Note: the PDK is modified. The flow below ran on IHP SG13G2 with a modified .lib file, in which the cells' delays, pin capacitances and power were randomly rescaled. The results are therefore not those of the original IHP SG13G2. The other PDK files (.lef, .gds, wire RC) are unchanged.

==> src/rtl/term_mode_pkg.sv <==
// Shared types and decode helpers for the terminal mode register with save stack.
package term_mode_pkg;

   localparam int unsigned MODE_W_DEF = 8;
   localparam int unsigned PN_W_DEF   = 12;
   localparam logic [7:0]  RESET_MODE_DEF = 8'h32;

   localparam int unsigned MODE_ORIGIN      = 0;
   localparam int unsigned MODE_AUTO_WRAP   = 1;
   localparam int unsigned MODE_INSERT      = 2;
   localparam int unsigned MODE_LINE_FEED   = 3;
   localparam int unsigned MODE_CURSOR_BLNK = 4;
   localparam int unsigned MODE_CURSOR_VIS  = 5;
   localparam int unsigned MODE_REVERSE     = 6;

   // Parser command encoding (mirrors the shared DataType header)
   typedef enum logic [3:0] {
      CMD_NONE   = 4'd0,
      INIT_PN    = 4'd1,
      EMIT_PN    = 4'd2,
      SETMODE    = 4'd3,
      RESETMODE  = 4'd4,
      SETDEC     = 4'd5,
      RESETDEC   = 4'd6,
      SAVEDEC    = 4'd7,
      RESTOREDEC = 4'd8,
      QUERYMODE  = 4'd9,
      QUERYDEC   = 4'd10
   } CommandsType;

   typedef enum logic [1:0] {
      STS_UNKNOWN = 2'd0,
      STS_SET     = 2'd1,
      STS_RESET   = 2'd2
   } reply_status_t;

   typedef enum logic [1:0] {
      APPLY_NONE,
      APPLY_SET,
      APPLY_RESET,
      APPLY_RESTORE
   } apply_op_t;

   typedef struct packed {
      logic [MODE_W_DEF-1:0] bits;
      logic [MODE_W_DEF-1:0] mask;
   } mode_entry_t;

   function automatic logic [7:0] decode_ansi(input int unsigned pn);
      logic [7:0] m;
      m = '0;
      case (pn)
         32'd4:   m[MODE_INSERT]    = 1'b1;
         32'd20:  m[MODE_LINE_FEED] = 1'b1;
         default: ;
      endcase
      return m;
   endfunction

   function automatic logic [7:0] decode_dec(input int unsigned pn);
      logic [7:0] m;
      m = '0;
      case (pn)
         32'd5:   m[MODE_REVERSE]     = 1'b1;
         32'd6:   m[MODE_ORIGIN]      = 1'b1;
         32'd7:   m[MODE_AUTO_WRAP]   = 1'b1;
         32'd12:  m[MODE_CURSOR_BLNK] = 1'b1;
         32'd25:  m[MODE_CURSOR_VIS]  = 1'b1;
         default: ;
      endcase
      return m;
   endfunction

endpackage

==> src/rtl/term_mode_stack_if.sv <==
// Parser command stream and DECRQM reply channel for term_mode_stack.
interface term_mode_stack_if
   import term_mode_pkg::*;
#(
   parameter int unsigned PN_W = PN_W_DEF
) ();
   logic            cmd_valid;
   CommandsType     cmd_type;
   logic [PN_W-1:0] cmd_pn;
   logic            reply_valid;
   logic            reply_ready;
   logic [PN_W-1:0] reply_pn;
   logic            reply_dec;
   logic [1:0]      reply_status;

   modport master (
      output cmd_valid, cmd_type, cmd_pn, reply_ready,
      input  reply_valid, reply_pn, reply_dec, reply_status
   );

   modport slave (
      input  cmd_valid, cmd_type, cmd_pn, reply_ready,
      output reply_valid, reply_pn, reply_dec, reply_status
   );
endinterface

==> src/rtl/mode_save_stack.sv <==
// Circular LIFO for saved DEC mode entries; a push on a full stack overwrites the oldest.
module mode_save_stack #(
   parameter int unsigned W     = 8,
   parameter int unsigned DEPTH = 4
) (
   input  logic           clk,
   input  logic           rst,
   input  logic           push,
   input  logic           pop,
   input  logic [2*W-1:0] push_data,
   output logic [2*W-1:0] top_data,
   output logic           empty,
   output logic           overflow
);
   localparam int unsigned PTR_W = (DEPTH > 1) ? $clog2(DEPTH) : 1;

   logic [2*W-1:0] mem_q [DEPTH];
   logic [2*W-1:0] mem_d [DEPTH];
   logic [PTR_W-1:0] top_q, top_d;
   logic [PTR_W:0]   count_q, count_d;

   // top_q is the next free slot; wrapping it lets a full push land on the oldest entry
   always_comb begin
      mem_d    = mem_q;
      top_d    = top_q;
      count_d  = count_q;
      overflow = 1'b0;
      if (push) begin
         mem_d[top_q] = push_data;
         top_d        = top_q + PTR_W'(1);
         if (count_q == (PTR_W+1)'(DEPTH)) overflow = 1'b1;
         else                              count_d  = count_q + (PTR_W+1)'(1);
      end else if (pop && count_q != '0) begin
         top_d   = top_q - PTR_W'(1);
         count_d = count_q - (PTR_W+1)'(1);
      end
   end

   assign top_data = mem_q[top_q - PTR_W'(1)];
   assign empty    = (count_q == '0);

   always_ff @(posedge clk) begin
      if (rst) begin
         for (int unsigned i = 0; i < DEPTH; i++) mem_q[i] <= '0;
         top_q   <= '0;
         count_q <= '0;
      end else begin
         mem_q   <= mem_d;
         top_q   <= top_d;
         count_q <= count_d;
      end
   end
endmodule

==> src/rtl/term_mode_stack.sv <==
// Terminal mode register with SM/RM, DEC set/reset, XTSAVE/XTRESTORE stack.
// Optional DECRQM reply channel enabled by macro MODE_QUERY_EN.
module term_mode_stack
   import term_mode_pkg::*;
#(
   parameter int unsigned       MODE_W      = MODE_W_DEF,
   parameter int unsigned       PN_W        = PN_W_DEF,
   parameter int unsigned       STACK_DEPTH = 4,
   parameter logic [MODE_W-1:0] RESET_MODE  = MODE_W'(RESET_MODE_DEF)
) (
   input  logic              clk,
   input  logic              rst,
   term_mode_stack_if.slave  bus,
   output logic [MODE_W-1:0] term_mode,
   output logic              stack_overflow
);
   typedef struct packed {
      logic [MODE_W-1:0] bits;
      logic [MODE_W-1:0] mask;
   } entry_t;

   logic [MODE_W-1:0] term_mode_q, term_mode_d;
   logic [MODE_W-1:0] ansi_mask_q, ansi_mask_d;
   logic [MODE_W-1:0] dec_mask_q, dec_mask_d;
   logic [MODE_W-1:0] apply_mask_q, apply_mask_d;
   logic [MODE_W-1:0] apply_bits_q, apply_bits_d;
   apply_op_t         apply_op_q, apply_op_d;
   logic              stack_overflow_q, stack_overflow_d;
   logic [MODE_W-1:0] pn_ansi, pn_dec, eff_ansi, eff_dec;
   logic              push, pop, stk_empty, stk_ovf;
   entry_t            push_entry, top_entry;

   assign pn_ansi  = MODE_W'(decode_ansi(32'(bus.cmd_pn)));
   assign pn_dec   = MODE_W'(decode_dec(32'(bus.cmd_pn)));
   assign eff_ansi = ansi_mask_q | pn_ansi;
   assign eff_dec  = dec_mask_q | pn_dec;

   // Latched terminator completes here, one edge after it was accepted
   always_comb begin
      term_mode_d = term_mode_q;
      case (apply_op_q)
         APPLY_SET:     term_mode_d = term_mode_q | apply_mask_q;
         APPLY_RESET:   term_mode_d = term_mode_q & ~apply_mask_q;
         APPLY_RESTORE: term_mode_d = (term_mode_q & ~apply_mask_q) | apply_bits_q;
         default:       ;
      endcase
   end

   always_comb begin
      ansi_mask_d      = ansi_mask_q;
      dec_mask_d       = dec_mask_q;
      apply_op_d       = APPLY_NONE;
      apply_mask_d     = '0;
      apply_bits_d     = '0;
      push             = 1'b0;
      pop              = 1'b0;
      push_entry.bits  = term_mode_d & eff_dec;
      push_entry.mask  = eff_dec;
      stack_overflow_d = stack_overflow_q | stk_ovf;
      if (bus.cmd_valid) begin
         case (bus.cmd_type)
            INIT_PN: begin
               ansi_mask_d = '0;
               dec_mask_d  = '0;
            end
            EMIT_PN: begin
               ansi_mask_d = eff_ansi;
               dec_mask_d  = eff_dec;
            end
            SETMODE, RESETMODE: begin
               apply_op_d   = (bus.cmd_type == SETMODE) ? APPLY_SET : APPLY_RESET;
               apply_mask_d = eff_ansi;
            end
            SETDEC, RESETDEC: begin
               apply_op_d   = (bus.cmd_type == SETDEC) ? APPLY_SET : APPLY_RESET;
               apply_mask_d = eff_dec;
            end
            SAVEDEC: push = 1'b1;
            RESTOREDEC: begin
               if (!stk_empty) begin
                  pop          = 1'b1;
                  apply_op_d   = APPLY_RESTORE;
                  apply_mask_d = top_entry.mask;
                  apply_bits_d = top_entry.bits;
               end
            end
            default: ;
         endcase
      end
   end

   mode_save_stack #(
      .W     (MODE_W),
      .DEPTH (STACK_DEPTH)
   ) u_stack (
      .clk       (clk),
      .rst       (rst),
      .push      (push),
      .pop       (pop),
      .push_data (push_entry),
      .top_data  (top_entry),
      .empty     (stk_empty),
      .overflow  (stk_ovf)
   );

   always_ff @(posedge clk) begin
      if (rst) begin
         term_mode_q      <= RESET_MODE;
         ansi_mask_q      <= '0;
         dec_mask_q       <= '0;
         apply_op_q       <= APPLY_NONE;
         apply_mask_q     <= '0;
         apply_bits_q     <= '0;
         stack_overflow_q <= 1'b0;
      end else begin
         term_mode_q      <= term_mode_d;
         ansi_mask_q      <= ansi_mask_d;
         dec_mask_q       <= dec_mask_d;
         apply_op_q       <= apply_op_d;
         apply_mask_q     <= apply_mask_d;
         apply_bits_q     <= apply_bits_d;
         stack_overflow_q <= stack_overflow_d;
      end
   end

   assign term_mode      = term_mode_q;
   assign stack_overflow = stack_overflow_q;

`ifdef MODE_QUERY_EN
   logic              reply_valid_q, reply_valid_d;
   logic [PN_W-1:0]   reply_pn_q, reply_pn_d;
   logic              reply_dec_q, reply_dec_d;
   reply_status_t     reply_status_q, reply_status_d;
   logic [MODE_W-1:0] q_mask;

   // A query is dropped whenever a reply is still outstanding, even on its handshake cycle
   always_comb begin
      reply_valid_d  = reply_valid_q;
      reply_pn_d     = reply_pn_q;
      reply_dec_d    = reply_dec_q;
      reply_status_d = reply_status_q;
      q_mask         = (bus.cmd_type == QUERYDEC) ? pn_dec : pn_ansi;
      if (reply_valid_q && bus.reply_ready) reply_valid_d = 1'b0;
      if (bus.cmd_valid && !reply_valid_q &&
          (bus.cmd_type == QUERYMODE || bus.cmd_type == QUERYDEC)) begin
         reply_valid_d = 1'b1;
         reply_pn_d    = bus.cmd_pn;
         reply_dec_d   = (bus.cmd_type == QUERYDEC);
         if (q_mask == '0)                      reply_status_d = STS_UNKNOWN;
         else if ((term_mode_d & q_mask) != '0) reply_status_d = STS_SET;
         else                                   reply_status_d = STS_RESET;
      end
   end

   always_ff @(posedge clk) begin
      if (rst) begin
         reply_valid_q  <= 1'b0;
         reply_pn_q     <= '0;
         reply_dec_q    <= 1'b0;
         reply_status_q <= STS_UNKNOWN;
      end else begin
         reply_valid_q  <= reply_valid_d;
         reply_pn_q     <= reply_pn_d;
         reply_dec_q    <= reply_dec_d;
         reply_status_q <= reply_status_d;
      end
   end

   assign bus.reply_valid  = reply_valid_q;
   assign bus.reply_pn     = reply_pn_q;
   assign bus.reply_dec    = reply_dec_q;
   assign bus.reply_status = reply_status_q;
`else
   logic unused_reply_ready;
   assign unused_reply_ready = bus.reply_ready;
   assign bus.reply_valid    = 1'b0;
   assign bus.reply_pn       = PN_W'(0);
   assign bus.reply_dec      = 1'b0;
   assign bus.reply_status   = '0;
`endif
endmodule

==> src/flat_wrapper.sv <==
// flat-port wrapper written by rule: the top's interface ports become plain ports
module term_mode_stack_flat import term_mode_pkg::*;
#(
   parameter int unsigned       MODE_W      = MODE_W_DEF,
   parameter int unsigned       PN_W        = PN_W_DEF,
   parameter int unsigned       STACK_DEPTH = 4,
   parameter logic [MODE_W-1:0] RESET_MODE  = MODE_W'(RESET_MODE_DEF)
)
  (clk, rst, term_mode, stack_overflow, bus_cmd_valid, bus_cmd_type, bus_cmd_pn, bus_reply_ready, bus_reply_valid, bus_reply_pn, bus_reply_dec, bus_reply_status);
  term_mode_stack_if #(.PN_W(PN_W)) bus_i ();
  input  logic clk;
  input  logic rst;
  output logic [MODE_W-1:0] term_mode;
  output logic stack_overflow;
  input wire logic [$bits(bus_i.cmd_valid)-1:0] bus_cmd_valid;
  input wire logic [$bits(bus_i.cmd_type)-1:0] bus_cmd_type;
  input wire logic [$bits(bus_i.cmd_pn)-1:0] bus_cmd_pn;
  input wire logic [$bits(bus_i.reply_ready)-1:0] bus_reply_ready;
  output wire logic [$bits(bus_i.reply_valid)-1:0] bus_reply_valid;
  output wire logic [$bits(bus_i.reply_pn)-1:0] bus_reply_pn;
  output wire logic [$bits(bus_i.reply_dec)-1:0] bus_reply_dec;
  output wire logic [$bits(bus_i.reply_status)-1:0] bus_reply_status;
  assign bus_i.cmd_valid = bus_cmd_valid;
  assign bus_i.cmd_type = bus_cmd_type;
  assign bus_i.cmd_pn = bus_cmd_pn;
  assign bus_i.reply_ready = bus_reply_ready;
  assign bus_reply_valid = bus_i.reply_valid;
  assign bus_reply_pn = bus_i.reply_pn;
  assign bus_reply_dec = bus_i.reply_dec;
  assign bus_reply_status = bus_i.reply_status;
  term_mode_stack #(.MODE_W(MODE_W), .PN_W(PN_W), .STACK_DEPTH(STACK_DEPTH), .RESET_MODE(RESET_MODE)) u_core (.clk(clk), .rst(rst), .bus(bus_i), .term_mode(term_mode), .stack_overflow(stack_overflow));
endmodule
==> config.mk <==
export PLATFORM = ihp-sg13g2
export DESIGN_NAME = term_mode_stack_flat
export DESIGN_NICKNAME = d
export VERILOG_FILES = /design/src/rtl/term_mode_pkg.sv /design/src/rtl/term_mode_stack_if.sv /design/src/rtl/mode_save_stack.sv /design/src/rtl/term_mode_stack.sv /design/src/flat_wrapper.sv
export SDC_FILE = /design/constraint.sdc
export NUM_CORES = 1
export LEC_CHECK = 0
export ABC_AREA = 1
export BUFFER_PORTS_ARGS = -buffer_cell sg13g2_buf_1
export CAP_MARGIN = 20
export CORE_UTILIZATION = 64
export CTS_BUF_LIST = sg13g2_buf_16
export DETAILED_ROUTE_END_ITERATION = 8
export LIB_FILES = /design/modified/sg13g2_stdcell_typ_1p20V_25C.lib
export PLACE_DENSITY = 0.93
export SYNTH_ARGS = -nofsm -noshare
export SYNTH_HDL_FRONTEND = slang
export SYNTH_SLANG_ARGS = --single-unit
==> constraint.sdc <==
create_clock -name clk -period 3 [get_ports clk]
set_input_delay 0.45 -clock clk [delete_from_list [all_inputs] [get_ports clk]]
set_output_delay 0.45 -clock clk [all_outputs]
set_load 0.05 [all_outputs]
==> ihp-sg13g2_excerpts/config.mk <==
# Excerpt of ihp-sg13g2/config.mk
# The design's config.mk overrides what is set with ?=.
export DONT_USE_CELLS += \
sg13g2_lgcp_1 \
sg13g2_sighold \
sg13g2_slgcp_1 \
sg13g2_dfrbp_2
export IO_PLACER_V ?= Metal2
export IO_PLACER_H ?= Metal3
export MIN_ROUTING_LAYER    ?= Metal2
export MAX_ROUTING_LAYER    ?= Metal5
==> ihp-sg13g2_excerpts/tech.lef <==
# Excerpt of ihp-sg13g2/lef/sg13g2_tech.lef
LAYER Metal1
  TYPE ROUTING ;
  DIRECTION HORIZONTAL ;
  PITCH 0.42 ;
  WIDTH 0.16 ;
END Metal1
LAYER Metal2
  TYPE ROUTING ;
  DIRECTION VERTICAL ;
  PITCH 0.48 ;
  WIDTH 0.20 ;
END Metal2
LAYER Metal3
  TYPE ROUTING ;
  DIRECTION HORIZONTAL ;
  PITCH 0.42 ;
  WIDTH 0.20 ;
END Metal3
LAYER Metal4
  TYPE ROUTING ;
  DIRECTION VERTICAL ;
  PITCH 0.48 ;
  WIDTH 0.20 ;
END Metal4
LAYER Metal5
  TYPE ROUTING ;
  DIRECTION HORIZONTAL ;
  PITCH 0.42 ;
  WIDTH 0.20 ;
END Metal5
# Excerpt of ihp-sg13g2/lef/sg13g2_stdcell.lef
SITE CoreSite
  CLASS CORE ;
  SIZE 0.48 BY 3.78 ;
END CoreSite
==> ihp-sg13g2_excerpts/setRC.tcl <==
# Excerpt of ihp-sg13g2/setRC.tcl
# Resistance in kohm and capacitance in pF, per um of wire. Final timing uses extracted values instead.
set_layer_rc -layer Metal2 -resistance 2.53519E-03 -capacitance 1.69121E-04
set_layer_rc -layer Metal3 -resistance 1.54329E-03 -capacitance 1.82832E-04
set_layer_rc -layer Metal4 -resistance 6.31424E-04 -capacitance 1.66454E-04
set_layer_rc -layer Metal5 -resistance 6.84051E-04 -capacitance 8.57431E-05
set_wire_rc -signal -resistance 2.07259E-03 -capacitance 1.73072E-04
set_wire_rc -clock -resistance 2.48603E-03 -capacitance 1.44812E-04
==> ihp-sg13g2_excerpts/modified/cells.lib <==
/* modified .lib: these are not the original PDK's values */
/* Excerpt of the modified library that the flow read. It holds, for a selection of cell families,
   the type with the most instances after synthesis (run 1). It also covers part of the worst setup
   path after layout (run 1). Some of that path's arcs have their delay table, with only the index
   points near the path's slews and loads. Further tables are examples, with their first few index
   points only. Other cells, attributes and tables are omitted. */
/* /design/modified/sg13g2_stdcell_typ_1p20V_25C.lib (modified) */
library (sg13g2_stdcell_typ_1p20V_25C) {
  delay_model : table_lookup;
  capacitive_load_unit (1,pf);
  leakage_power_unit : "1pW";
  time_unit : "1ns";
  voltage_unit : "1V";
  input_threshold_pct_fall : 50;
  input_threshold_pct_rise : 50;
  nom_voltage : 1.2;
  output_threshold_pct_fall : 50;
  output_threshold_pct_rise : 50;
  slew_lower_threshold_pct_fall : 20;
  slew_lower_threshold_pct_rise : 20;
  slew_upper_threshold_pct_fall : 80;
  slew_upper_threshold_pct_rise : 80;
  power_lut_template (POWER_7x7ds1) {
    variable_1 : input_transition_time;
    variable_2 : total_output_net_capacitance;
  }
  lu_table_template (TIMING_DELAY_7x7ds1) {
    variable_1 : input_net_transition;
    variable_2 : total_output_net_capacitance;
  }
  power_lut_template (passive_POWER_7x1ds1) {
    variable_1 : input_transition_time;
  }
  cell (sg13g2_a21oi_1) {
    area : 9.072;
    cell_leakage_power : 172.86;
    pin (Y) {
      direction : "output";
      function : "!((A1*A2)+B1)";
      timing () {
        related_pin : "A1";
        timing_sense : negative_unate;
        timing_type : combinational;
        cell_rise (TIMING_DELAY_7x7ds1) {
          index_1 ("0.0186, 0.0966");
          index_2 ("0.001, 0.0234");
          values ( \
            "0.0534776, 0.203721", \
            "0.0828185, 0.240725" \
          );
        }
      }
    }
    pin (A1) {
      direction : "input";
      capacitance : 0.00319476;
      rise_capacitance : 0.00316508;
      fall_capacitance : 0.00322444;
    }
    pin (A2) {
      direction : "input";
      capacitance : 0.00323246;
      rise_capacitance : 0.00328157;
      fall_capacitance : 0.00318335;
    }
    pin (B1) {
      direction : "input";
      capacitance : 0.00305099;
      rise_capacitance : 0.00312573;
      fall_capacitance : 0.00297626;
    }
  }
  cell (sg13g2_buf_1) {
    area : 7.2576;
    cell_leakage_power : 114.73;
    pin (X) {
      direction : "output";
      function : "A";
      timing () {
        related_pin : "A";
        timing_sense : positive_unate;
        timing_type : combinational;
        cell_rise (TIMING_DELAY_7x7ds1) {
          index_1 ("0.0186, 0.0966, 0.174, 0.3294");
          index_2 ("0.001, 0.0234, 0.039, 0.0648");
          values ( \
            "0.053677, 0.12454, 0.171602, 0.249285", \
            "0.0896122, 0.161166, 0.208305, 0.285865", \
            "0.112091, 0.184441, 0.23149, 0.309181", \
            "0.143541, 0.21892, 0.265881, 0.343221" \
          );
        }
        cell_fall (TIMING_DELAY_7x7ds1) {
          index_1 ("0.0186, 0.0966, 0.174");
          index_2 ("0.001, 0.0234, 0.039");
          values ( \
            "0.0569142, 0.116522, 0.154196", \
            "0.0923198, 0.153507, 0.191252", \
            "0.113855, 0.176541, 0.214404" \
          );
        }
      }
    }
    pin (A) {
      direction : "input";
      capacitance : 0.00162964;
      rise_capacitance : 0.00165077;
      fall_capacitance : 0.00160852;
    }
  }
  cell (sg13g2_dfrbpq_1) {
    area : 48.9888;
    cell_leakage_power : 1061.87;
    pin (Q) {
      direction : "output";
      function : "IQ";
      timing () {
        related_pin : "CLK";
        timing_sense : non_unate;
        timing_type : rising_edge;
        cell_rise (TIMING_DELAY_7x7ds1) {
          index_1 ("0.0186, 0.0966");
          index_2 ("0.001, 0.0234");
          values ( \
            "0.151623, 0.214909", \
            "0.188067, 0.251911" \
          );
        }
      }
    }
    pin (CLK) {
      direction : "input";
      capacitance : 0.00210496;
      rise_capacitance : 0.00225671;
      fall_capacitance : 0.00192791;
      internal_power () {
        rise_power (passive_POWER_7x1ds1) {
          index_1 ("0.0186, 0.0966");
          values ( \
            "0.0132562, 0.0127926" \
          );
        }
      }
    }
    pin (D) {
      direction : "input";
      capacitance : 0.00107891;
      rise_capacitance : 0.00107124;
      fall_capacitance : 0.00108659;
    }
    pin (RESET_B) {
      direction : "input";
      capacitance : 0.00386586;
      rise_capacitance : 0.00387341;
      fall_capacitance : 0.00385957;
    }
    ff (IQ,IQN) {
      clear : "RESET_B'";
      clocked_on : "CLK";
      next_state : "D";
    }
  }
  cell (sg13g2_inv_1) {
    area : 5.4432;
    cell_leakage_power : 74.3438;
    pin (Y) {
      direction : "output";
      function : "!(A)";
      internal_power () {
        related_pin : "A";
        rise_power (POWER_7x7ds1) {
          index_1 ("0.0186, 0.0966, 0.174");
          index_2 ("0.001, 0.0234, 0.039");
          values ( \
            "0.00217127, 0.00279212, 0.00278358", \
            "0.00217063, 0.00244652, 0.00255614", \
            "0.002433, 0.00236686, 0.00243309" \
          );
        }
      }
    }
    pin (A) {
      direction : "input";
      capacitance : 0.00278143;
      rise_capacitance : 0.00283162;
      fall_capacitance : 0.00273124;
    }
  }
  cell (sg13g2_inv_2) {
    area : 7.2576;
    pin (Y) {
      direction : "output";
      function : "!(A)";
      timing () {
        related_pin : "A";
        timing_sense : negative_unate;
        timing_type : combinational;
        cell_fall (TIMING_DELAY_7x7ds1) {
          index_1 ("0.0186, 0.0966, 0.174");
          index_2 ("0.001, 0.0468");
          values ( \
            "0.0136692, 0.0566169", \
            "0.0270323, 0.0926267", \
            "0.0339401, 0.11944" \
          );
        }
      }
    }
    pin (A) {
      direction : "input";
      capacitance : 0.00550463;
      rise_capacitance : 0.00560311;
      fall_capacitance : 0.00540615;
    }
  }
  cell (sg13g2_nand2_1) {
    area : 7.2576;
    cell_leakage_power : 162.491;
    pin (Y) {
      direction : "output";
      function : "!(A*B)";
      timing () {
        related_pin : "A";
        timing_sense : negative_unate;
        timing_type : combinational;
        cell_fall (TIMING_DELAY_7x7ds1) {
          index_1 ("0.0186, 0.0966");
          index_2 ("0.001, 0.0234");
          values ( \
            "0.0268329, 0.110486", \
            "0.0471088, 0.147383" \
          );
        }
      }
    }
    pin (A) {
      direction : "input";
      capacitance : 0.00271277;
      rise_capacitance : 0.00275198;
      fall_capacitance : 0.00267357;
    }
    pin (B) {
      direction : "input";
      capacitance : 0.00279943;
      rise_capacitance : 0.00291027;
      fall_capacitance : 0.00268859;
    }
  }
  cell (sg13g2_nor2_1) {
    area : 7.2576;
    cell_leakage_power : 147.604;
    pin (Y) {
      direction : "output";
      function : "!(A+B)";
    }
    pin (A) {
      direction : "input";
      capacitance : 0.00288865;
      rise_capacitance : 0.00286157;
      fall_capacitance : 0.00291572;
    }
    pin (B) {
      direction : "input";
      capacitance : 0.00277311;
      rise_capacitance : 0.00284313;
      fall_capacitance : 0.00270307;
    }
  }
  cell (sg13g2_nor2_2) {
    area : 10.8864;
    pin (Y) {
      direction : "output";
      function : "!(A+B)";
      timing () {
        related_pin : "B";
        timing_sense : negative_unate;
        timing_type : combinational;
        cell_rise (TIMING_DELAY_7x7ds1) {
          index_1 ("0.0186, 0.0966");
          index_2 ("0.001, 0.0234, 0.039, 0.0648");
          values ( \
            "0.0329246, 0.105276, 0.153673, 0.232947", \
            "0.05468, 0.141237, 0.190721, 0.270549" \
          );
        }
      }
    }
    pin (A) {
      direction : "input";
      capacitance : 0.00551315;
      rise_capacitance : 0.00546972;
      fall_capacitance : 0.00555659;
    }
    pin (B) {
      direction : "input";
      capacitance : 0.0053241;
      rise_capacitance : 0.00546356;
      fall_capacitance : 0.00518463;
    }
  }
  cell (sg13g2_o21ai_1) {
    area : 9.072;
    cell_leakage_power : 227.952;
    pin (Y) {
      direction : "output";
      function : "!((A1+A2)*B1)";
      timing () {
        related_pin : "A1";
        timing_sense : negative_unate;
        timing_type : combinational;
        cell_rise (TIMING_DELAY_7x7ds1) {
          index_1 ("0.0186, 0.0966, 0.174");
          index_2 ("0.001, 0.0234");
          values ( \
            "0.0414417, 0.138649", \
            "0.0591159, 0.15874", \
            "0.0706081, 0.175934" \
          );
        }
      }
      internal_power () {
        related_pin : "B1";
        rise_power (POWER_7x7ds1) {
          index_1 ("0.0186, 0.0966, 0.174");
          index_2 ("0.001, 0.0234");
          values ( \
            "0.00148448, 0.00193465", \
            "0.00135005, 0.00172776", \
            "0.00148002, 0.00160096" \
          );
        }
      }
    }
    pin (A1) {
      direction : "input";
      capacitance : 0.00333783;
      rise_capacitance : 0.00342954;
      fall_capacitance : 0.00324613;
    }
    pin (A2) {
      direction : "input";
      capacitance : 0.00330719;
      rise_capacitance : 0.00349226;
      fall_capacitance : 0.00312212;
    }
    pin (B1) {
      direction : "input";
      capacitance : 0.00317753;
      rise_capacitance : 0.00326662;
      fall_capacitance : 0.00308844;
    }
  }
  cell (sg13g2_tiehi) {
    area : 7.2576;
    cell_leakage_power : 77.8086;
    pin (L_HI) {
      direction : "output";
      function : "1";
    }
  }
  cell (sg13g2_xor2_1) {
    area : 14.5152;
    cell_leakage_power : 304.948;
    pin (X) {
      direction : "output";
      function : "(A^B)";
      timing () {
        related_pin : "A";
        timing_sense : non_unate;
        timing_type : combinational;
        cell_rise (TIMING_DELAY_7x7ds1) {
          index_1 ("0.0186, 0.0966, 0.174");
          index_2 ("0.001, 0.0234");
          values ( \
            "0.0422829, 0.13728", \
            "0.0628845, 0.161112", \
            "0.075492, 0.181174" \
          );
        }
      }
    }
    pin (A) {
      direction : "input";
      capacitance : 0.00413659;
      rise_capacitance : 0.00418583;
      fall_capacitance : 0.00408735;
    }
    pin (B) {
      direction : "input";
      capacitance : 0.00369764;
      rise_capacitance : 0.00375607;
      fall_capacitance : 0.0036392;
    }
  }
}
The following results are with the modified .lib, not the original.
---- Word level (Yosys, flattened, before mapping) ----
Cells that the tools add are included.
word-level totals
  word-level logic and storage cells ...... 98
  bits in registers ....................... 112
  output and inout port bits .............. 25
cells by class
  mux-type cells .......................... 34
  bitwise gates (word level) .............. 12
  reductions and logical operators ........ 12
  $lt $le $gt $ge ......................... 3
  equality and inequality tests ........... 20
  add/subtract/negate cells ............... 4
operators with widths
  cell                                                       count
  bitwise mux 64 bit                                         1
  == test 12 x 3 -> 1 bit (second input constant)            4
  2-to-1 mux 16 bit                                          3
  one-hot mux 8 bit (3 select lines)                         2
  binary-select mux 16 bit (select 2 bit)                    1
  demux 16 bit (select 2 bit)                                1
  one-hot mux 8 bit (2 select lines)                         2
  == test 12 x 5 -> 1 bit (second input constant)            2
  AND 8 bit                                                  2
  == test 4 x 3 -> 1 bit (second input constant)             4
  bitwise OR 8 bit                                           2
  2-to-1 mux 1 bit                                           14
  == test 12 x 4 -> 1 bit (second input constant)            1
  2-to-1 mux 2 bit                                           5
  2-to-1 mux 3 bit                                           3
  == test 4 x 2 -> 1 bit (second input constant)             2
  2-to-1 mux 8 bit                                           1
  NOT 8 bit                                                  1
  bitwise OR 8 x 4 -> 8 bit                                  1
  bitwise OR 8 x 7 -> 8 bit                                  1
  greater-or-equal comparator 3 bit (second input constant)  2
  NOT 2 -> 3 bit                                             2
  one-hot mux 2 bit (3 select lines)                         1
  OR reduction 2 bit                                         3
  other kinds (19)                                           24

---- Longest topological paths before layout ----
Gate-level depths: netlist (run 1).
  depth after elaboration ................. 7
  mapped depth ............................ 13

---- Cells and area by module ----
From an unflattened synthesis (run 1), not the netlist that was laid out.
second synthesis, totals
  cells, all modules ...................... 682
  area, all modules ....................... 9,632.6 µm²
modules (own cells, without submodules)
  module           times used  cells an instance  area each (µm²)  sequential area each (µm²)
  mode_save_stack  1           417                6,207.1          3,380.2
  term_mode_stack  1           265                3,425.6          1,665.6

---- Worst setup path after synthesis (run 1) ----
Ideal clock, no wire load.
  kind .................................... input to register
  from .................................... input bus_cmd_type[2]
  to ...................................... register u_core.u_stack.mem_q[14] (netlist name)
  path slack .............................. 1.735 ns
  arrival time ............................ 1.156 ns
  library setup time ...................... 0.110 ns
  stages .................................. 12
  path buffers ............................ 2
  cell sequence ........................... inv_4 -> nor2_2 -> inv_2 -> nor3_2 -> inv_4 -> nor2_2 -> buf_8 -> inv_8 -> buf_16 -> o21ai_1 -> nand2_1 -> inv_1
on the way
  word-level cells in the longest chain between the ends .. 3
RTL lines
  what                    RTL line               RTL
  start, declared         flat_wrapper.sv:16     input wire logic [$bits(bus_i.cmd_type)-1:0] bus_cmd_type;
  == test 4 x 3 -> 1 bit  term_mode_stack.sv:61  case (bus.cmd_type)
  2-to-1 mux 1 bit        term_mode_stack.sv:61
  2-to-1 mux 1 bit        term_mode_stack.sv:60  if (bus.cmd_valid) begin
  end signal, assigned    mode_save_stack.sv:48  mem_q <= mem_d;
  end, declared           mode_save_stack.sv:17  logic [2*W-1:0] mem_q [DEPTH];
Every way passes these cells.
A chain may end at the register's enable or synchronous reset.

---- Final worst setup path (run 1) ----
  from .................................... input bus_cmd_type[2]
  to ...................................... register u_core.u_stack.mem_q[62] (netlist name)
Same word-level chain as after synthesis.

---- Cells and area after synthesis (run 1), for the excerpt's cell types ----
cells by type
  cell                           count  area of all instances (µm²)
  inv_1                          151    821.9
  o21ai_1                        133    1,206.6
  nand2_1                        87     631.4
  dfrbpq_1                       79     3,870.1
  buf_1                          23     166.9
  nor2_1                         17     123.4
  a21oi_1                        10     90.7
  nor2_2                         8      87.1
  inv_2                          4      29.0
  xor2_1                         3      43.5
  tiehi                          1      7.3
  types not in the excerpt (15)  52     682.2
  total                          568    7,760.2

---- Slew, load and delay along the final worst setup path (run 1) ----
With extracted wires. A load is pins plus wire; the timer also models wire resistance, so a delay can differ from the table's value at that load.
launch
  kind .................................... input to register
  input arrival ........................... 0.4500 ns
arcs
  cell     arc      edges         input wire delay (ns)  slew at the input (ns)  fanout  load capacitance (pF)  cell delay (ns)
  buf_1    A to X   rise to rise  0.0000                 0.0001                  3       0.0226                 0.1133
  inv_4    A to Y   rise to fall  0.0002                 0.1068                  2       0.0101                 0.0330
  nor2_2   B to Y   fall to rise  0.0000                 0.0219                  3       0.0187                 0.0914
  inv_2    A to Y   rise to fall  0.0001                 0.0998                  3       0.0142                 0.0464
  nor3_2   C to Y   fall to rise  0.0001                 0.0321                  6       0.0378                 0.2306
  inv_4    A to Y   rise to fall  0.0005                 0.2786                  5       0.0349                 0.0767
  nor2_2   B to Y   fall to rise  0.0005                 0.0584                  7       0.0405                 0.1761
  buf_1    A to X   rise to rise  0.0008                 0.1911                  6       0.0297                 0.2069
  inv_2    A to Y   rise to fall  0.0003                 0.1376                  6       0.0237                 0.0682
  buf_1    A to X   fall to fall  0.0001                 0.0511                  4       0.0226                 0.1295
  o21ai_1  A1 to Y  fall to rise  0.0005                 0.0842                  1       0.0049                 0.0734
  nand2_1  A to Y   rise to fall  0.0000                 0.0641                  1       0.0044                 0.0526
  inv_1    A to Y   fall to rise  0.0000                 0.0446                  1       0.0019                 0.0237
end of the path
  arrival time ............................ 1.7750 ns
  data required time ...................... 3.0934 ns
  path slack .............................. 1.3184 ns

The following results are with the modified .lib, not the original.
==> results by group, run 1 <==
Synth
  – Yosys warns: 1
  – Xor/xnor cell area share of the yosys netlist: 0.7482%
  – Combinational family with the most area after synthesis: compound AO/OA/AOI/OAI gates
  – List of most frequent post-synthesis cells: inv_1 (151), o21ai_1 (133), nand2_1 (87)
  – Post-Synthesis Cell Area: 7760 sq um
  – Syn avg cell area: 13.66 sq um
  – Register area share after synthesis: 49.87%
  – Area leader, netlist: dfrbpq_1
  – Ys flop type: dfrbpq_1
  – Mux cell area share after synthesis: 0%
  – Yosys reg bits: 79
  – Most frequent cell after synthesis: inv_1
  – Simple logic cell fraction of the synthesized area: 14.38%
  – Area fraction in compound gates after synthesis: 17.65%
  – Top post-synthesis cells by area: dfrbpq_1 (50%), o21ai_1 (16%), inv_1 (11%)
  – Unique masters post-synth: 26
  – Top cell type's share of synthesized area: 49.87%
  – Synthesized instance count: 568

Global route
  – Global route hottest layer: Metal2
  – GRT Total Usage: 9.978%
  – GR Util Metal3: 12.44%
  – Largest net degree at the start of global routing: 17
  – Metal4 Usage GRT: 0.2825%
  – First-pass GRT wire length: 23.82 mm
  – Number of global-route vias before repair: 3,702
  – Antenna violations before repair: 0
  – GR Overflow Total: 0
  – Routing usage on Metal2: 29.42%

Setup path
  – Startpoint class of the critical path: input port
  – CP required: 3.09 ns
  – Critical path class: in -> reg
  – Crit-path max FO: 7
  – Arrival @ worst endpoint: 1.77 ns
  – Worst setup EP type: register

Floorplan
  – Die W: 145.1 microns
  – Die area: 21,060 sq um
  – Initial core utilization: 67.00%
  – Io pins: 45
  – # Taps: 0
  – Core Region: 11,580 sq um
  – Num rows: 28
  – Die span in y: 145.1 microns

STA
  – Worst Tran Pin Value: 0.3229 ns
  – Max-fanout violation count: 1
  – Max-slew violations: 0
  – Setup_tns: 0 ns
  – Setup violators final: 0
  – Final Critical Period: 1.682 ns
  – Period utilization: 56.05%
  – Clock Skews: 0.002768 ns
  – Fmax achieved: 594.7 MHz
  – PnR worst setup slack: 1.318 ns
  – Final Hold Vio Count: 0
  – Slew HR: 87.12%
  – RSZ-0062 raised after global routing: false

Routing
  – Final ANT Viol Nets: 0
  – Post-Route WL: 14.65 mm
  – Via count: 3,962
  – Drt first pass iters: 5
  – Remaining DRCs: 0
  – DRT iter0 DRCs: 417
  – DR vias/cell: 5.709
  – Avg WL per Cell: 21.11 microns

Layout
  – Share of cells above drive strength 1: 5.331%
  – Ant diodes: 0
  – Final design utilization: 79.04%
  – Fill cells: 451
  – NumNets Final: 715
  – Area growth syn-to-layout: 17.98%
  – Non-Filler Instances: 694

Placed design
  – Detailed placement HPWL: 10.50 mm
  – Post-place setup slack: 1.147 ns
  – Placed Instances: 676
  – IO Port Bufs: 27
  – GPL Wtd Cong: 0.4931

Clock network
  – Max Root-Sink Buffers: 2
  – CTS HTree Levels: 4
  – CTS clk-pin slew, worst paths: 0.02 ns
  – CTS root buffer: buf_16
  – Clock Latency Late Sink: 0.20 ns
  – Num CTS Buffers: 17
  – Resized Gates After CTS: 0
  – Hold_buf cts: 0
  – # Post-CTS Setup Buffers: 0
  – Clk sinks: 79
  – CTS tree: built

Power and ir drop
  – Power per Cell Area: 352.1 nW/um^2
  – Max VDD drop: 0.004844 V
  – P_leak: 317.3 nW

Run status
  – Outcome: complete, but fails checks
  – Failing checks: fanout limit

Hold path
  – Min-delay worst type: reg -> reg

Job
  – Maxcap violations: 0
-- registers in the layout (all words and copies together) (netlist names) --
register / flops
u_core.u_stack.top_q: 2
u_core.apply_op_q: 2
u_core.ansi_mask_q: 2
u_core.u_stack.count_q: 3
u_core.stack_overflow: 1
u_core.apply_bits_q: 8
u_core.term_mode: 8
u_core.dec_mask_q: 5
u_core.apply_mask_q: 8
u_core.u_stack.mem_q: 40
-- kinds of logic (layout without fill, tap and decap cells) --
logic type,Yosys count,in the layout
AO/OA/AOI/OAI,148,148
AND/OR/NAND/NOR,139,139
XOR/XNOR,4,4
buffers and inverters,196,225
other,2,99
flip-flops,79,79
-- metal layers --
metal / share of wire, % / routed length, microns
Metal4: 11 / 1669
Metal2: 52 / 7587
Metal5: 0.29 / 43
Metal3: 37 / 5353
-- power breakdown --
group | switching, mW | internal, mW
sequential | 0.00296 | 1.71
clock | 0.264 | 1.16
combinational | 0.0645 | 0.0173
total | 0.331 | 2.89
-- cell type report --
type	count	area, sq um	share of cell area, %
Sequential cell	79	3870	42.27
Timing Repair Buffer	49	355.6	3.884
Inverter	158	890.9	9.730
Multi-Input combinational cell	291	2544	27.78
Tie cell	99	718.5	7.848
Clock inverter	1	5.443	0.05945
Clock buffer	17	771.1	8.423
-- final timing paths --
check                                  startpoint                               endpoint  slack [ns]  depth (start not counted)
min reg2reg      u_core.stack_overflow$_SDFF_PP0_       u_core.stack_overflow$_SDFF_PP0_        0.29                          2
max                               bus_cmd_type[2]  u_core.u_stack.mem_q[62]$_SDFFE_PP0P_        1.32                         13
max reg2reg  u_core.u_stack.top_q[1]$_SDFFE_PP0P_  u_core.u_stack.mem_q[20]$_SDFFE_PP0P_        1.59                          9
min              u_core.stack_overflow$_SDFF_PP0_       u_core.stack_overflow$_SDFF_PP0_        0.29                          2
-- stage by stage --
step	cell area (sq um)	power [mW]	hold WS (ns)
floorplan	8464	1.793	0.2640
global placement	8379	1.803	0.2659
CTS	9155	3.228	0.2908
global route	9155	3.285	0.3141
detailed placement	8379	1.806	0.2824
finish	9155	3.223	0.2922
-- layout by cell type (no fill, tap or decap) --
master	instances
nor2_1	17
nor2b_1	3
nand2_2	3
tielo	20
nand2b_1	4
a21oi_1	10
o21ai_1	133
inv_8	1
buf_1	49
a221oi_1	5
inv_4	2
nand4_1	5
xor2_1	3
dfrbpq_1	79
buf_16	17
inv_1	152
nor3_2	2
inv_2	4
nor2_2	8
xnor2_1	1
nand3_1	9
nand2_1	87
tiehi	79
nor3_1	1
-- critical path, cell delays in order --
cell     delay [ns]
buf_1          0.11
inv_4          0.03
nor2_2         0.09
inv_2          0.05
nor3_2         0.23
inv_4          0.08
nor2_2         0.18
buf_1          0.21
inv_2          0.07
buf_1          0.13
o21ai_1        0.07
nand2_1        0.05
inv_1          0.02
(Power assumes the default switching activity.)
==> run 2, diff against run 1 <==
Settings changed: CORE_UTILIZATION 64 to 59, PLACE_DENSITY 0.93 to 0.87.
Clock period 3 ns to 1.7 ns, I/O delays scaled along.
The following results are with the modified .lib, not the original.
==> run 2 against run 1 <==
Against the previous run:
- the run still ends with fanout limit unresolved
- register-to-register slack worse by 1.2 ns
- hold slack got worse by 0.088 ns
- sequential cell count stayed put
- cell count is 0.86% higher
- non-clock buffer count up 6
- critical endpoint is now u_core.u_stack.mem_q[25]$_SDFFE_PP0P_
- highest routed layer unchanged
==> results by group, run 2 (synthesis gave the netlist of run 1 again) <==
STA
  – RSZ-0062 raised after global routing: false
  – PnR worst setup slack: 0.4168 ns (-0.9015 ns)
  – Setup_tns: 0 ns (unchanged)
  – Fmax achieved: 779.3 MHz
  – Period utilization: 75.48%
  – Final Critical Period: 1.283 ns
  – Max-slew violations: 0 (unchanged)
  – Worst Tran Pin Value: 0.3178 ns (-0.005114 ns)
  – Max-fanout violation count: 1 (unchanged)
  – Slew HR: 87.33% (+0.20 points)
  – Final Hold Vio Count: 0 (unchanged)
  – Clock Skews: 0.009781 ns (+0.007013 ns)
  – Setup violators final: 0 (unchanged)

Power and ir drop
  – P_leak: 387.0 nW (+22%)
  – Power per Cell Area: 617.9 nW/um^2 (+75%)
  – Max VDD drop: 0.005752 V (+19%)

Layout
  – Most frequent cells in the layout: inv_1 (152), o21ai_1 (133), nand2_1 (87), dfrbpq_1 (79), tiehi (79)
  – Commonest non-fill, non-tap cell in the layout: inv_1
  – Fill cells: 536 (+19%)
  – Largest Register: u_core.u_stack.mem_q
  – Largest register FFs: 40 (unchanged)
  – NumNets Final: 721 (+0.84%)
  – Non-Filler Instances: 700 (+0.86%)
  – Footprint of the multi-input gates: 2544 sq um (unchanged)
  – Storage element area: 3870 sq um (unchanged)
  – Area growth syn-to-layout: 18.56%
  – Share of cells above drive strength 1: 5.429% (+0.097 points)
  – Ant diodes: 0 (unchanged)

Routing
  – DR vias/cell: 5.497 (-3.7%)
  – Remaining DRCs: 0 (unchanged)
  – Avg WL per Cell: 19.49 microns (-7.7%)
  – Post-Route WL: 13.64 mm (-6.9%)
  – Via count: 3,848 (-2.9%)
  – Final ANT Viol Nets: 0 (unchanged)
  – Drt first pass iters: 5 (unchanged)
  – DRT iter0 DRCs: 283 (-32%)

Floorplan
  – Die span in y: 149.7 microns (+3.1%)
  – Io pins: 45 (unchanged)
  – Initial core utilization: 61.97% (-5.0 points)
  – Die area: 22,410 sq um (+6.4%)
  – Die W: 149.7 microns (+3.1%)
  – # Taps: 0 (unchanged)
  – Num rows: 29 (+3.6%)
  – Core Region: 12,520 sq um (+8.1%)

Setup path
  – R2R Path Start: u_core.u_stack.top_q[1]$_SDFFE_PP0P_
  – CP required: 1.79 ns (-1.30 ns)
  – Worst R2R Path Depth: 9 (unchanged)
  – R2R Path End: u_core.u_stack.mem_q[25]$_SDFFE_PP0P_
  – Crit-path max FO: 8 (+1)
  – Startpoint class of the critical path: register
  – Critical path class: reg -> reg
  – Worst setup EP type: register
  – FF-to-FF setup slack: 0.42 ns (-1.17 ns)
  – Arrival @ worst endpoint: 1.38 ns (-0.39 ns)

Global route
  – GRT Total Usage: 8.758% (-1.2 points)
  – Antenna violations before repair: 0 (unchanged)
  – First-pass GRT wire length: 22.38 mm (-6.1%)
  – GR Overflow Total: 0 (unchanged)
  – Number of global-route vias before repair: 3,589 (-3.1%)
  – Largest net degree at the start of global routing: 17 (unchanged)

Clock network
  – Resized Gates After CTS: 0 (unchanged)
  – CTS clk-pin slew, worst paths: 0.02 ns (about the same)
  – CTS root buffer: buf_16
  – Clock Latency Late Sink: 0.21 ns (about the same)
  – CTS tree: built
  – Max Root-Sink Buffers: 2 (unchanged)
  – # Post-CTS Setup Buffers: 0 (unchanged)
  – Clk sinks: 79 (unchanged)
  – Num CTS Buffers: 17 (unchanged)
  – Hold_buf cts: 0 (unchanged)
  – CTS HTree Levels: 4 (unchanged)

Placed design
  – Detailed placement HPWL: 10.43 mm (-0.62%)
  – Placed Instances: 682 (+0.89%)
  – GPL Wtd Cong: 0.4446 (-9.8%)
  – IO Port Bufs: 27 (unchanged)
  – Post-place setup slack: 0.3374 ns (-0.8099 ns)

Hold path
  – Endpoint of the worst hold path: u_core.u_stack.count_q[0]$_SDFFE_PP0P_
  – Min-delay worst type: in -> reg
  – Hold path start: rst
  – Hold Path Depth: 2 (unchanged)

Run status
  – Outcome: complete, but fails checks
  – Failing checks: fanout limit

Job
  – Maxcap violations: 0 (unchanged)
-- run 2: changes by cell type in the layout (fill, tap and decap cells not counted) --
| cell | change |
|---|---|
| buf_1 | +5 |
| buf_2 | +1 |
-- run 2: power breakdown --
part	internal [mW]	switching [mW]	total, mW
Clock	2.05	0.466	2.51
Sequential	3.03	0.00486	3.03
Combinational	0.0307	0.111	0.142
Total	5.10	0.582	5.69
-- run 2: routing by layer --
metal   GRT usage, %  up-vias  wire [microns]
Metal3         11.68      212            5347
Metal4       0.06166        2            1014
Metal2         24.81     1693            7257
Metal5             0        -              20
Metal1             -     1941               -
-- run 2: how the worst max path moves through the flow --
stage	cells past startpoint	endpoint	slack, ns	start
after floorplan	12	u_core.u_stack.mem_q[14]$_SDFFE_PP0P_	0.63	bus_cmd_type[2]
after global placement	12	u_core.u_stack.mem_q[25]$_SDFFE_PP0P_	0.38	bus_cmd_type[2]
after detailed placement	9	u_core.dec_mask_q[1]$_SDFFE_PP0P_	0.34	bus_cmd_pn[8]
after CTS	9	u_core.u_stack.mem_q[25]$_SDFFE_PP0P_	0.45	u_core.u_stack.top_q[1]$_SDFFE_PP0P_
after global routing	9	u_core.u_stack.mem_q[25]$_SDFFE_PP0P_	0.28	u_core.u_stack.top_q[1]$_SDFFE_PP0P_
final	9	u_core.u_stack.mem_q[25]$_SDFFE_PP0P_	0.42	u_core.u_stack.top_q[1]$_SDFFE_PP0P_
-- run 2: metrics by stage --
step | hold WS, ns | area (sq um) | util (%) | total power, mW
5_1_grt | 0.1814 | 9201 | 73.47 | 5.790
4_1_cts | 0.1912 | 9201 | 73.47 | 5.700
3_3_place_gp | 0.2667 | 8424 | 67.27 | 3.182
3_5_place_dp | 0.2875 | 8424 | 67.27 | 3.187
2_1_floorplan | 0.2640 | 8464 | - | 3.164
6_report | 0.2041 | 9201 | 73.47 | 5.685
-- run 2: cell type report --
cell class / instances / area share (%)
Timing Repair Buffer: 55 / 4.358
Multi-Input combinational cell: 291 / 27.65
Clock inverter: 1 / 0.05916
Sequential cell: 79 / 42.06
Tie cell: 99 / 7.809
Clock buffer: 17 / 8.381
Inverter: 158 / 9.683
-- run 2: critical path: stages (launching register included) --
cell      delay (ns)
dfrbpq_1        0.20
inv_1           0.05
nor2_2          0.18
inv_1           0.13
nor2_2          0.18
buf_1           0.27
o21ai_1         0.06
inv_1           0.03
nand2_1         0.05
inv_1           0.02
==> run 3, diff against run 2 <==
Settings changed: CORE_UTILIZATION 59 to 54, PLACE_DENSITY 0.87 to 0.84.
Clock period 1.7 ns to 1.05 ns, I/O delays scaled along.
The following results are with the modified .lib, not the original.
==> run 3 against run 2 <==
Against the previous run:
- the run still ends with fanout limit unresolved
- via count decreased by 2.1%
- sequential cell count did not move
- utilization decreased by 5.7 points
- cell area increased by 3.2%
- combinational power is 76% higher
- largest power group unchanged
==> results by group, run 3 (synthesis gave the netlist of run 1 again) <==
Hold path
  – Hold Path Depth: 2 (unchanged)
  – Min-delay worst type: in -> reg
  – Endpoint of the worst hold path: u_core.u_stack.count_q[0]$_SDFFE_PP0P_
  – Hold path start: rst

Setup path
  – Critical path class: reg -> reg
  – FF-to-FF setup slack: 0.07 ns (-0.35 ns)
  – R2R Path End: u_core.apply_bits_q[6]$_SDFF_PP0_
  – R2R Path Start: u_core.u_stack.top_q[0]$_SDFFE_PP0P_
  – Critical path depth: 5 (-4)
  – Worst R2R Path Depth: 5 (-4)
  – CP bufs+invs: 2 (-3)
  – Worst setup EP type: register
  – Arrival @ worst endpoint: 1.05 ns (-0.33 ns)
  – Crit-path slowest cell: dfrbpq_1
  – Largest stage delay on the critical path: 0.23 ns (-0.04 ns)
  – Crit-path leading delay family: compound AO/OA/AOI/OAI gates
  – CP required: 1.12 ns (-0.67 ns)
  – CP most frequent cell: buf_2
  – Crit-path max FO: 6 (-2)
  – Startpoint class of the critical path: register
  – CP Cell Sequence: nor2_2, buf_2, buf_2, a221oi_1, a21oi_1

Floorplan
  – # Taps: 0 (unchanged)
  – Die area: 23,990 sq um (+7.1%)
  – Core Region: 14,010 sq um (+12%)
  – Num rows: 31 (+6.9%)
  – Initial core utilization: 55.41% (-6.6 points)
  – Io pins: 45 (unchanged)
  – Die W: 154.9 microns (+3.5%)
  – Die span in y: 154.9 microns (+3.5%)

STA
  – Max-fanout violation count: 1 (unchanged)
  – Max-slew violations: 0 (unchanged)
  – RSZ-0062 raised after global routing: false
  – Clock Skews: 0.005121 ns (-0.004660 ns)
  – Fmax achieved: 1022 MHz (+31%)
  – Worst Tran Pin Value: 0.2375 ns (-0.08031 ns)
  – Final Hold Vio Count: 0 (unchanged)
  – Slew HR: 90.53% (+3.2 points)
  – Final Critical Period: 0.9782 ns (-0.3049 ns)
  – Hold slack: 0.1045 ns (-0.09961 ns)
  – Period utilization: 93.16% (+18 points)
  – Setup violators final: 0 (unchanged)

Clock network
  – Clk sinks: 79 (unchanged)
  – Hold_buf cts: 0 (unchanged)
  – CTS HTree Levels: 4 (unchanged)
  – Clock Latency Late Sink: 0.20 ns (about the same)
  – CTS tree: built
  – CTS clk-pin slew, worst paths: 0.02 ns (about the same)
  – CTS root buffer: buf_16
  – Max Root-Sink Buffers: 2 (unchanged)
  – Num CTS Buffers: 17 (unchanged)

Layout
  – Largest register FFs: 40 (unchanged)
  – NumNets Final: 757 (+5.0%)
  – Most frequent cells in the layout: inv_1 (151), o21ai_1 (133), nand2_1 (87), dfrbpq_1 (79), tiehi (79)
  – Fill cells: 664 (+24%)
  – Commonest non-fill, non-tap cell in the layout: inv_1
  – Area growth syn-to-layout: 22.40%
  – Largest Register: u_core.u_stack.mem_q
  – Final design utilization: 67.82% (-5.7 points)
  – Share of cells above drive strength 1: 7.745% (+2.3 points)
  – Ant diodes: 0 (unchanged)

Placed design
  – Detailed placement HPWL: 11.01 mm (+5.5%)
  – IO Port Bufs: 27 (unchanged)
  – GPL Wtd Cong: 0.4782 (+7.6%)

Routing
  – DRT iter0 DRCs: 224 (-21%)
  – Drt first pass iters: 5 (unchanged)
  – DR vias/cell: 5.121 (-6.8%)
  – Post-Route WL: 14.03 mm (+2.9%)
  – Final ANT Viol Nets: 0 (unchanged)
  – Via count: 3,769 (-2.1%)
  – Remaining DRCs: 0 (unchanged)
  – Avg WL per Cell: 19.07 microns (-2.2%)

Global route
  – Number of global-route vias before repair: 3,683 (+2.6%)
  – GR Overflow Total: 0 (unchanged)
  – Antenna violations before repair: 0 (unchanged)
  – Largest net degree at the start of global routing: 17 (unchanged)
  – First-pass GRT wire length: 22.77 mm (+1.7%)
  – GRT Total Usage: 8.330% (-0.43 points)

Power and ir drop
  – Power per Cell Area: 972.5 nW/um^2 (+57%)
  – P_leak: 485.9 nW (+26%)
  – Max VDD drop: 0.02077 V (+260%)

Run status
  – Outcome: complete, but fails checks
  – Failing checks: fanout limit

Job
  – Maxcap violations: 0 (unchanged)
[run 3: cell types whose count changed in the layout (fill, tap and decap cells not counted)]
cell / delta
nor2_1: -1
buf_1: +19
inv_1: -1
inv_2: +1
nor2_2: +1
buf_2: +17
[run 3: worst max-delay path by stage]
stage | from | endpoint
2_1_floorplan | bus_cmd_type[2] | u_core.u_stack.mem_q[14]$_SDFFE_PP0P_
3_3_place_gp | bus_cmd_pn[5] | u_core.u_stack.mem_q[28]$_SDFFE_PP0P_
3_5_place_dp | bus_cmd_pn[5] | u_core.u_stack.mem_q[37]$_SDFFE_PP0P_
4_1_cts | u_core.u_stack.top_q[1]$_SDFFE_PP0P_ | u_core.u_stack.mem_q[22]$_SDFFE_PP0P_
5_1_grt | u_core.u_stack.top_q[0]$_SDFFE_PP0P_ | u_core.apply_bits_q[6]$_SDFF_PP0_
6_report | u_core.u_stack.top_q[0]$_SDFFE_PP0P_ | u_core.apply_bits_q[6]$_SDFF_PP0_
[run 3: power by group]
part | internal, mW | switching [mW]
logic | 0.0671 | 0.182
registers | 4.90 | 0.00847
clock network | 3.31 | 0.765
[run 3: routing by layer]
| layer | wire, microns | GRT usage, % |
|---|---|---|
| Metal2 | 7640 | 22.73 |
| Metal3 | 5474 | 11.66 |
| Metal5 | 18 | 0 |
| Metal4 | 898 | 0.2667 |
[run 3: worst reg2reg max path: stages, from the launching register on]
cell and delay, ns:
dfrbpq_1 0.23, nor2_2 0.07, buf_2 0.10, buf_2 0.10, a221oi_1 0.21, a21oi_1 0.14
[run 3: cell type report]
class	count	area (sq um)	area share [%]
flip-flops and latches	79	3870	40.75
clock inverters	1	5.443	0.05731
repair buffers	91	693.1	7.297
tie cells	99	718.5	7.564
inverters	158	892.7	9.398
multi-input cells	291	2547	26.82
clock buffers	17	771.1	8.118
[run 3: what timing repair did]
item	4_1_cts	5_1_grt
gates resized for setup	0	3
endpoints found under the hold margin	0	0
setup buffers	0	5
endpoints found under the setup margin	0	21
[run 3: stage by stage]
step | TNS [ns] | setup WS, ns | power, mW | instances | cell area, sq um
after global placement | -0.5665 | -0.03819 | 5.173 | 713 | 8676
after detailed placement | -2.588 | -0.1097 | 5.182 | 713 | 8676
final | 0 | 0.07177 | 9.237 | 736 | 9498
after floorplan | 0 | 0.07725 | 5.123 | 665 | 8464
after CTS | 0 | 0.003880 | 9.277 | 731 | 9453
after global routing | 0 | 0.02064 | 9.428 | 736 | 9498
